$ cat config.mk
export PLATFORM = asap7
export DESIGN_NAME = dem_min_norm_ctrl
export DESIGN_NICKNAME = d
export VERILOG_FILES = /design/src/rtl/dem_min_norm_ctrl.sv
export SDC_FILE = /design/constraint.sdc
export NUM_CORES = 1
export LEC_CHECK = 0
export BUFFER_PORTS_ARGS = -buffer_cell BUFx2_ASAP7_75t_R
export CORE_MARGIN = 1
export CORE_UTILIZATION = 64
export CORNER = TC
export DETAILED_ROUTE_END_ITERATION = 8
export PLACE_DENSITY = 0.88
export SLEW_MARGIN = 25
export SYNTH_ARGS = -nofsm -noshare
export SYNTH_HDL_FRONTEND = slang
export SYNTH_SLANG_ARGS = --single-unit
$ cat constraint.sdc
# times in ps, capacitances in fF
create_clock -name clk -period 999 [get_ports clk]
set_clock_uncertainty 20 [all_clocks]
set_input_delay 0 -clock clk [delete_from_list [all_inputs] [get_ports clk]]
set_output_delay 0 -clock clk [all_outputs]
set_load 1 [all_outputs]
$ cat src/rtl/dem_min_norm_ctrl.sv
// DEM element-state controller: accumulates 18 4-bit usage states, scans for the
// minimum with one shared comparator, then renormalises. Optional: DEM_SAT_EN (saturating increment).
module dem_min_norm_ctrl (
    input  logic        clk,
    input  logic        rst_n,
    input  logic        in_valid,
    output logic        in_ready,
    input  logic [17:0] in_sel,
    output logic [71:0] state_flat,
    output logic [3:0]  min_val,
    output logic [4:0]  min_idx,
    output logic        out_valid,
    output logic        busy,
    output logic        ovf
);
    // Handshake: a sample transfers on a rising edge where in_valid && in_ready;
    // in_ready is high only in IDLE, and upstream holds in_sel until that edge.
    typedef enum logic [1:0] {IDLE, SCAN, NORM} state_t;

    state_t      state_q, state_d;
    logic [3:0]  st_q [18];
    logic [3:0]  st_inc [18];
    logic [4:0]  idx_q;
    logic [3:0]  run_min_q;
    logic [4:0]  run_idx_q;
    logic [3:0]  min_val_q;
    logic [4:0]  min_idx_q;
    logic        out_valid_q;
    logic        ovf_q;
    logic        ovf_hit;
    logic        accept;
    logic [3:0]  cur;
    logic        take;

    assign in_ready  = (state_q == IDLE);
    assign busy      = (state_q != IDLE);
    assign accept    = in_valid && in_ready;
    assign min_val   = min_val_q;
    assign min_idx   = min_idx_q;
    assign out_valid = out_valid_q;
    assign ovf       = ovf_q;

    always_comb begin
        for (int i = 0; i < 18; i++) state_flat[4*i +: 4] = st_q[i];
    end

    // Increment path; an element already at 15 either sticks or wraps.
    always_comb begin
        ovf_hit = 1'b0;
        for (int i = 0; i < 18; i++) begin
            if (in_sel[i] && (st_q[i] == 4'hF)) begin
                ovf_hit = 1'b1;
`ifdef DEM_SAT_EN
                st_inc[i] = 4'hF;
`else
                st_inc[i] = 4'h0;
`endif
            end else begin
                st_inc[i] = st_q[i] + {3'b000, in_sel[i]};
            end
        end
    end

    // Strict less-than keeps the lowest index on ties.
    assign cur  = st_q[idx_q];
    assign take = (idx_q == 5'd0) || (cur < run_min_q);

    always_comb begin
        state_d = state_q;
        case (state_q)
            IDLE:    if (accept) state_d = SCAN;
            SCAN:    if (idx_q == 5'd17) state_d = NORM;
            NORM:    state_d = IDLE;
            default: state_d = IDLE;
        endcase
    end

    always_ff @(posedge clk or negedge rst_n) begin
        if (!rst_n) begin
            state_q     <= IDLE;
            idx_q       <= 5'd0;
            run_min_q   <= 4'hF;
            run_idx_q   <= 5'd0;
            min_val_q   <= 4'h0;
            min_idx_q   <= 5'd0;
            out_valid_q <= 1'b0;
            ovf_q       <= 1'b0;
            for (int i = 0; i < 18; i++) st_q[i] <= 4'h0;
        end else begin
            state_q     <= state_d;
            out_valid_q <= 1'b0;
            case (state_q)
                IDLE: begin
                    if (accept) begin
                        for (int i = 0; i < 18; i++) st_q[i] <= st_inc[i];
                        if (ovf_hit) ovf_q <= 1'b1;
                        idx_q     <= 5'd0;
                        run_min_q <= 4'hF;
                        run_idx_q <= 5'd0;
                    end
                end
                SCAN: begin
                    if (take) begin
                        run_min_q <= cur;
                        run_idx_q <= idx_q;
                    end
                    if (idx_q != 5'd17) idx_q <= idx_q + 5'd1;
                end
                NORM: begin
                    for (int i = 0; i < 18; i++) st_q[i] <= st_q[i] - run_min_q;
                    min_val_q   <= run_min_q;
                    min_idx_q   <= run_idx_q;
                    out_valid_q <= 1'b1;
                end
                default: ;
            endcase
        end
    end
endmodule
==> impl_metrics.csv, run 1 <==
group,metric,value,unit
run_status,outcome,"finished, violations left",
run_status,violations,"hold timing",
timing,fmax,1.802,GHz
route,avgViaCountPerCell,7.593,
layout,layout.nets,1119,
layout,drive_above_1_share,36.93,%
timing,maxSlewHeadroom,30.64,%
setup_path,max_stage_delay,148,ps
clock_network,cts_setup_buffers,0,
global_routing,grt_start_max_net_pins,63,
global_routing,track_usage,14.19,%
clock_network,clockRootBuffer,"BUFx4",
placement,place.gp.congestion,0.6111,
floorplan,start_util,65.98,%
route,avgRoutedWirePerCell,2.277,um
timing,setup_slack,444.0,ps
setup_path,crit_required,1031,ps
timing,post-route-period-util,55.56,%
clock_network,cts_buffers,9,
setup_path,worstSetupPathType,"flop to flop",
setup_path,worstPathArrival,587,ps
global_routing,grt_pass1_vias,7897,
route,drc,0,
synthesis,synth_top_area_share,34.59,%
placement,pre_cts_slack,464.9,ps
clock_network,clkSinkCount,99,
synthesis,synth_ff_type,"DFFASRHQNx1",
synthesis,synth.area.top_cells,"DFFASRHQNx1 35%, XNOR2x2 11%, OR3x1 7.2%, FAx1 6.8%, AO21x1 5.6%",
pwr,p_leak,90.81,nW
synthesis,synthCells,828,
route,ant_nets,0,
setup_path,endpoint_kind,"flop",
setup_path,r2r_start,"state_q[0]",
timing,tightest_slew,221.9,ps
setup_path,startpoint_type,"flop",
floorplan,dieArea,225.6,sq um
clock_network,cts_tree,"done",
timing,period_minus_slack,555.0,ps
layout,fin_util,76.83,%
route,via_count,8816,
synthesis,synth_cell_type_count,37,
route,drt_iter0_drc,219,
global_routing,grt_first_pass_wirelength,4073,um
clock_network,clkLatencyLatePin,69,ps
job,drv_cap,0,
route,wl,2644,um
floorplan,rows,47,
synthesis,yosysTopAreaCell,"DFFASRHQNx1",
pwr,pwr_density_cell,7504,nW/um^2
route,dr.pass1.iters,4,
floorplan,die_w,15.02,um
pwr,peakVddDrop,2.489,mV
setup_path,path_buf_inv,1,
clock_network,clockBufferDepth,2,
hold_path,min_path_type,"input pin to async pin",
timing,setup_viol,0,
setup_path,r2r_setup_slack,444,ps
setup_path,path_cells,"NAND2x1 -> BUFx3 -> OR2x2 -> OR3x1 -> OA21x2 -> XNOR2x2",
synthesis,syn_avg_cell_area,0.1310,sq um
floorplan,core_area,164.5,sq um
synthesis,syn_area,108.5,sq um
setup_path,critPathTopFamily,"simple AND/OR/NAND/NOR gates",
setup_path,path_max_fanout,24,
setup_path,rr_worst_depth,6,
placement,dpl.hpwl,1808,um
floorplan,die_h,15.02,um
timing,final_hold_viol_count,7,
layout,area_delta_synth_final,16.45,%
timing,tns,0,ps
clock_network,path_clk_slew,31,ps
timing,maxSlewViolCount,0,
clock_network,cts_hold_buffers,58,
setup_path,slowest_stage,"NAND2x1",
synthesis,seq_area_frac_synth,34.59,%
clock_network,cts-resized-gates,0,
setup_path,r2r_end,"state_flat[43]",
global_routing,grt-ovfl-total,0,
timing,grt_setup_unrepaired,"no",
synthesis,yosysWarnings,1,
layout,num_antenna_cells,0,
synthesis,ys_ff_latch,99,
floorplan,io_pins,106,
clock_network,cts_htree_levels,3,
synthesis,synthArstFlopShare,100.0,%
placement,numPortBuffers,105,
timing,hold_slack,-6.771,ps
==> area by class of cell <==
type	instances	area (sq um)
tie cells	99	4.330
fillers	837	38.11
clock buffers	14	1.852
flip-flops and latches	99	37.53
repair buffers	171	12.71
clock inverters	2	0.1604
well taps	94	2.741
multi-input cells	542	60.83
inverters	140	6.197
==> cells in the final DEF, fill, tap and decap left out, types with 5 or more instances in the layout <==
cell,count
BUFx2,162
AND4x1,12
OR2x2,22
DFFASRHQNx1,99
AO21x1,70
AND3x1,34
NAND2x1,48
AO21x2,5
OA33x2,8
TIEHIx1,99
AND2x2,35
OA211x2,23
BUFx4,9
OR4x1,15
XNOR2x2,73
OA21x2,32
OR3x1,89
INVx1,136
BUFx3,7
AO22x1,18
FAx1,36
==> layer usage <==
| layer | GRT usage [%] | vias to the layer above | wire, um |
|---|---|---|---|
| M1 | - | 3030 | - |
| M2 | 32.12 | 4771 | 765 |
| M3 | 29.59 | 929 | 1338 |
| M4 | 4.506 | 84 | 470 |
| M5 | 3.239 | 2 | 68 |
| M6 | 0 | 0 | 1 |
| M7 | 0 | - | 0 |
==> tightest hold or removal path, cell delays in order <==
cell	delay, ps
BUFx2	13
BUFx2	15
BUFx2	16
BUFx3	16
BUFx2	67
==> how the worst max path moves through the flow <==
stage / start / endpoint / slack (ps) / cells past startpoint
6_report: state_q[0] / state_flat[43] / 444 / 6
5_1_grt: idx_q[1] / run_min_q[1] / 437 / 10
4_1_cts: idx_q[1] / run_min_q[1] / 458 / 10
3_5_place_dp: state_q[0] / state_flat[43] / 465 / 6
3_3_place_gp: state_q[0] / state_flat[19] / 467 / 6
2_1_floorplan: run_min_q[1] / state_flat[30] / 537 / 7
==> cells in the mapped netlist, types with 18 or more instances <==
library cell and n:
AND2x2 35, AND3x1 34, AO21x1 70, AO22x1 18, BUFx2 38, DFFASRHQNx1 99, FAx1 36, INVx1 138
NAND2x1 48, OA211x2 23, OA21x2 32, OR2x2 22, OR3x1 89, XNOR2x2 73
==> cells by family after synthesis <==
logic type / after synthesis / share of synthesized area (%)
buf+inv: 186 / 9.312
other cells: 1 / 0.04031
xor+xnor: 74 / 10.94
fa+ha+maj: 36 / 6.772
simple gates: 261 / 21.51
compound gates: 171 / 16.84
flops: 99 / 34.59
==> per-stage QoR <==
stage / hold WS (ps) / area (sq um) / total power, mW / std cells
2_1_floorplan: -46.67 / 112.8 / 0.7643 / 926
3_3_place_gp: -1.122 / 119.8 / 0.8508 / 1085
4_1_cts: 0.6836 / 126.4 / 0.9400 / 1161
6_report: -6.771 / 126.4 / 0.9481 / 1161
3_5_place_dp: -0.5283 / 120.1 / 0.8613 / 1087
5_1_grt: 0.5167 / 126.4 / 0.9781 / 1161
==> state kept, by name, indices dropped and copies added (netlist names) <==
signal and count:
state_q 2, out_valid 1, run_min_q 4, min_idx 5, idx_q 5, run_idx_q 5
state_flat 72, ovf 1, min_val 4
==> power by group <==
part	switching [mW]	internal, mW	total, mW
clock	0.0404	0.0356	0.0760
sequential	0.0841	0.186	0.270
combinational	0.287	0.314	0.602
Note: power is estimated with default switching activity, not from simulation.
==> inputs of run 2 (changes only) <==
Settings changed: CORE_UTILIZATION 64 to 54, PLACE_DENSITY 0.88 to 0.8.
Clock period 999 ps to 500 ps, I/O delays scaled along.
==> run 2 against run 1 <==
The run now ends clean. Critical path depth is 4 higher. Hold slack better by 8.8 ps. Sequential cell count is the same. Largest cell class unchanged. Utilization is 13 points lower. Critical path type unchanged. Sequential share of layout area down 0.30 points. Sequential power increased by 97%. Routed wire length up 2.9%. Via count is essentially flat. Critical endpoint is now run_min_q[2]. Combinational power grew 100%. Power up 99%. Worst setup slack worse by 400 ps.
==> impl_metrics.csv, run 2 (synthesis gave the netlist of run 1 again) <==
group,metric,value,unit
run_status,outcome,"complete, no violations",
clock_network,cts_htree_levels,3,
hold_path,min_path_type,"input pin to flop",
floorplan,die_h,16.18,um
placement,place.gp.congestion,0.5939,
setup_path,crit_required,532,ps
global_routing,track_usage,12.55,%
placement,placed_cell_area,121.2,sq um
setup_path,max_stage_delay,78,ps
setup_path,path_cells,"BUFx6f -> NAND2x1 -> OR4x1 -> OA22x2 -> NAND2x1 -> OR4x1 -> OA211x2 -> AO211x2 -> NAND2x2 -> OA21x2",
floorplan,core_area,198.6,sq um
setup_path,worstSetupPathType,"flop to flop",
setup_path,path_max_fanout,37,
global_routing,grt-ovfl-total,0,
clock_network,cts_buffers,9,
timing,fmax,2.190,GHz
pwr,power,1.887,mW
global_routing,grt_first_pass_wirelength,4155,um
layout,final_cells,1185,
layout,largest_reg_flops,72,
layout,n_fill_cell,1066,
timing,period_minus_slack,456.7,ps
layout,area_delta_synth_final,17.64,%
route,dr.pass1.iters,4,
route,routedLengthm2,867,um
placement,numPortBuffers,105,
layout,multi_input_area,60.83,sq um
layout,layout_common_cells,"169 x BUFx2, 136 x INVx1, 99 x DFFASRHQNx1, 99 x TIEHIx1, 89 x OR3x1",
job,drv_cap,0,
clock_network,clockRootBuffer,"BUFx4",
layout,layout_commonest_cell,"BUFx2",
global_routing,grt_start_max_net_pins,64,
layout,postLayoutCellArea,127.6,sq um
route,avgViaCountPerCell,7.435,
floorplan,dieArea,261.6,sq um
placement,pre_cts_slack,60.27,ps
layout,seq_area,37.53,sq um
layout,drive_above_1_share,37.74,%
layout,num_antenna_cells,0,
timing,maxSlewHeadroom,42.90,%
floorplan,rows,52,
floorplan,die_w,16.18,um
pwr,pwr_density_cell,14780,nW/um^2
clock_network,path_clk_slew,31,ps
timing,tightest_slew,182.7,ps
timing,post-route-period-util,91.33,%
clock_network,cts_hold_buffers,63,
timing,final_hold_viol_count,0,
route,route.m3.wl,1392,um
pwr,p_leak,92.23,nW
floorplan,start_util,54.62,%
route,wl,2721,um
timing,grt_setup_unrepaired,"no",
setup_path,slowest_stage,"DFFASRHQNx1",
route,via_count,8811,
route,avgRoutedWirePerCell,2.296,um
route,dr_wl_m4,382,um
placement,placed_cells,1104,
route,ant_nets,0,
clock_network,clockBufferDepth,2,
clock_network,clkSinkCount,99,
timing,maxSlewViolCount,0,
pwr,peakVddDrop,4.598,mV
floorplan,io_pins,106,
timing,tns,0,ps
placement,dpl.hpwl,1927,um
route,drc,0,
setup_path,worstPathArrival,489,ps
timing,setup_viol,0,
clock_network,clkLatencyLatePin,69,ps
clock_network,cts_setup_buffers,0,
layout,layout.nets,1133,
setup_path,endpoint_kind,"flop",
global_routing,grt_pass1_vias,7683,
timing,setup_slack,43.34,ps
setup_path,startpoint_type,"flop",
clock_network,cts_tree,"done",
route,drt_iter0_drc,235,
run 2: power by group:
group	leakage (nW)	switching (mW)	total [mW]	internal, mW
Sequential	17.5	0.159	0.531	0.372
Combinational	72.8	0.588	1.22	0.636
Clock	1.92	0.0861	0.133	0.0465
run 2: worst max-delay path, delay by kind of cell (launching register included):
| kind | cells | cell delay (ps) |
|---|---|---|
| AOI/OAI and AO/OA | 4 | 135 |
| buffers and inverters | 1 | 41 |
| DFF | 1 | 78 |
| and+or+nand+nor | 5 | 155 |
run 2: through the flow:
stage	util, %	hold slack [ps]
after global routing	64.26	0.05776
after floorplan	-	-46.67
after global placement	61.01	22.11
after detailed placement	61.01	22.11
after CTS	64.19	0.05404
final	64.26	2.011
run 2: per-layer routing:
metal / vias up / part of all wire, % / GRT usage (%)
M2: 4871 / 32 / 29.45
M4: 89 / 14 / 2.899
M3: 792 / 51 / 25.73
M1: 3059 / - / -
M5: 0 / 2.9 / 3.289
M6: 0 / 0 / 0
M7: - / 0 / 0
run 2: final timing paths:
path	from	slack (ps)	depth (start not counted)	endpoint
max in group asynchronous	rst_n	384	8	state_flat[67]
min in group asynchronous	rst_n	13	7	state_flat[66]
max	idx_q[1]	43	10	run_min_q[2]
min reg2reg	ovf	36	1	ovf
min	in_sel[8]	2	6	state_flat[33]
max reg2reg	idx_q[1]	43	10	run_min_q[2]
run 2: final cells by class:
| type | instances | area share, % |
|---|---|---|
| clock buffers | 11 | 0.9138 |
| clock inverters | 5 | 0.3541 |
| inverters | 140 | 4.854 |
| multi-input cells | 542 | 47.65 |
| flip-flops and latches | 99 | 29.40 |
| well taps | 104 | 2.376 |
| tie cells | 99 | 3.392 |
| repair buffers | 185 | 11.06 |
==> inputs of run 3 (changes only) <==
Settings changed: CORE_UTILIZATION 54 to 64, PLACE_DENSITY 0.8 to 0.88.
Clock period 500 ps to 590 ps, I/O delays scaled along.
==> run 3 against run 2 <==
Power decreased by 16%. Sequential power down 14%. Routed wire length fell by 2.5%. Highest routed layer unchanged. Cell area decreased by 0.65%. Critical endpoint unchanged.
==> impl_metrics.csv, run 3 (synthesis gave the netlist of run 1 again) <==
group,metric,value,unit
run_status,outcome,"complete, no violations",
setup_path,worstSetupPathType,"flop to flop",
setup_path,startpoint_type,"flop",
pwr,peakVddDrop,4.276,mV
pwr,pwr_density_cell,12570,nW/um^2
route,dr.pass1.iters,6,
setup_path,r2r_setup_slack,110,ps
pwr,clkPwrFrac,7.2,%
timing,fmax,2.083,GHz
floorplan,io_pins,106,
setup_path,endpoint_kind,"flop",
global_routing,grt-ovfl-total,0,
timing,maxSlewHeadroom,34.06,%
layout,layout.nets,1126,
clock_network,clkLatencyLatePin,68,ps
global_routing,grt_start_max_net_pins,63,
route,dr_wl_m4,454,um
route,route.m3.wl,1323,um
timing,period_minus_slack,480.1,ps
layout,fin_util,77.11,%
pwr,p_sw_share,43.86,%
route,avgRoutedWirePerCell,2.271,um
setup_path,path_max_fanout,30,
timing,post-route-period-util,81.38,%
floorplan,rows,47,
route,drc,0,
timing,final_hold_viol_count,0,
timing,tightest_slew,211.0,ps
layout,largest_reg_flops,72,
route,top_layer,"M5",
floorplan,die_w,15.02,um
clock_network,clockBufferDepth,2,
layout,area_delta_synth_final,16.88,%
setup_path,worstPathArrival,511,ps
pwr,combPwrFrac,64.1,%
placement,dpl.hpwl,1846,um
clock_network,cts_setup_buffers,0,
global_routing,track_usage,14.28,%
setup_path,crit_required,621,ps
route,wl,2653,um
layout,num_antenna_cells,0,
floorplan,die_h,15.02,um
setup_path,rr_worst_depth,10,
clock_network,cts_buffers,9,
clock_network,path_clk_slew,32,ps
global_routing,grt_pass1_vias,7848,
route,drt_iter0_drc,305,
clock_network,clkSinkCount,99,
layout,layout_commonest_cell,"BUFx2",
floorplan,start_util,65.98,%
pwr,p_sw,0.6990,mW
timing,setup_viol,0,
route,via_count,8794,
clock_network,cts_htree_levels,3,
route,ant_nets,0,
placement,numPortBuffers,105,
pwr,seqPwrFrac,28.7,%
floorplan,dieArea,225.6,sq um
route,avgViaCountPerCell,7.529,
clock_network,cts_hold_buffers,62,
pwr,p_leak,91.43,nW
clock_network,cts_tree,"done",
job,drv_cap,0,
pwr,p_int,0.8944,mW
hold_path,min_path_type,"input pin to flop",
route,routedLengthm2,784,um
clock_network,clockRootBuffer,"BUFx4",
floorplan,core_area,164.5,sq um
timing,tns,0,ps
timing,maxSlewViolCount,0,
layout,layout_common_cells,"165 x BUFx2, 136 x INVx1, 99 x DFFASRHQNx1, 99 x TIEHIx1, 89 x OR3x1",
layout,drive_above_1_share,37.34,%
placement,place.gp.congestion,0.6233,
layout,n_fill_cell,815,
global_routing,grt_first_pass_wirelength,4096,um
hold_path,hold_depth,6,
timing,grt_setup_unrepaired,"no",
## run 3: through the flow
step | cell area (sq um) | std cells | worst slack (ps) | hold slack, ps | power, mW
detailed placement | 120.5 | 1090 | 124.2 | 23.83 | 1.461
global route | 126.8 | 1168 | 103.9 | 2.061 | 1.648
global placement | 120.2 | 1088 | 127.2 | 24.26 | 1.445
floorplan | 112.8 | 926 | 127.7 | -46.67 | 1.294
finish | 126.8 | 1168 | 109.9 | 4.831 | 1.594
CTS | 126.8 | 1168 | 118.6 | 2.429 | 1.582
## run 3: power by group through the flow
stage / sequential [mW] / clock, mW / combinational (mW)
3_3_place_gp: 0.466 / 0 / 0.979
3_5_place_dp: 0.461 / 0 / 1.00
2_1_floorplan: 0.421 / 0 / 0.873
4_1_cts: 0.454 / 0.114 / 1.01
5_1_grt: 0.463 / 0.120 / 1.06
6_report: 0.457 / 0.115 / 1.02
## run 3: area by class of cell
cell class                 instances  area (sq um)  area share (%)
multi-input combinational        542         60.83           47.97
sequential                        99         37.53           29.59
tie                               99         4.330           3.415
clock buffer                      11         1.268           1.000
timing repair buffer             178         13.49           10.63
inverter                         140         6.197           4.886
clock inverter                     5        0.4374          0.3449
tap                               94         2.741           2.161
## run 3: worst max-delay path: stages, from the launching register on
cell	delay, ps
DFFASRHQNx1	102
BUFx6f	46
NAND2x1	13
OA211x2	38
OR3x1	30
AND3x1	24
OR4x1	42
OA211x2	40
AO211x2	38
NAND2x2	31
OA21x2	30
## run 3: worst paths after layout
kind / startpoint / end
max in group asynchronous: rst_n / state_flat[66]
max reg2reg: idx_q[1] / run_min_q[2]
min reg2reg: ovf / ovf
max: idx_q[1] / run_min_q[2]
min: in_sel[7] / state_flat[28]
min in group asynchronous: rst_n / run_min_q[1]
## run 3: routing by layer
metal,GRT usage (%),vias to the layer above
M1,-,3043
M2,32.31,4767
M3,29.59,893
M4,3.949,91
M5,4.072,0
M6,0,0
M7,0,-
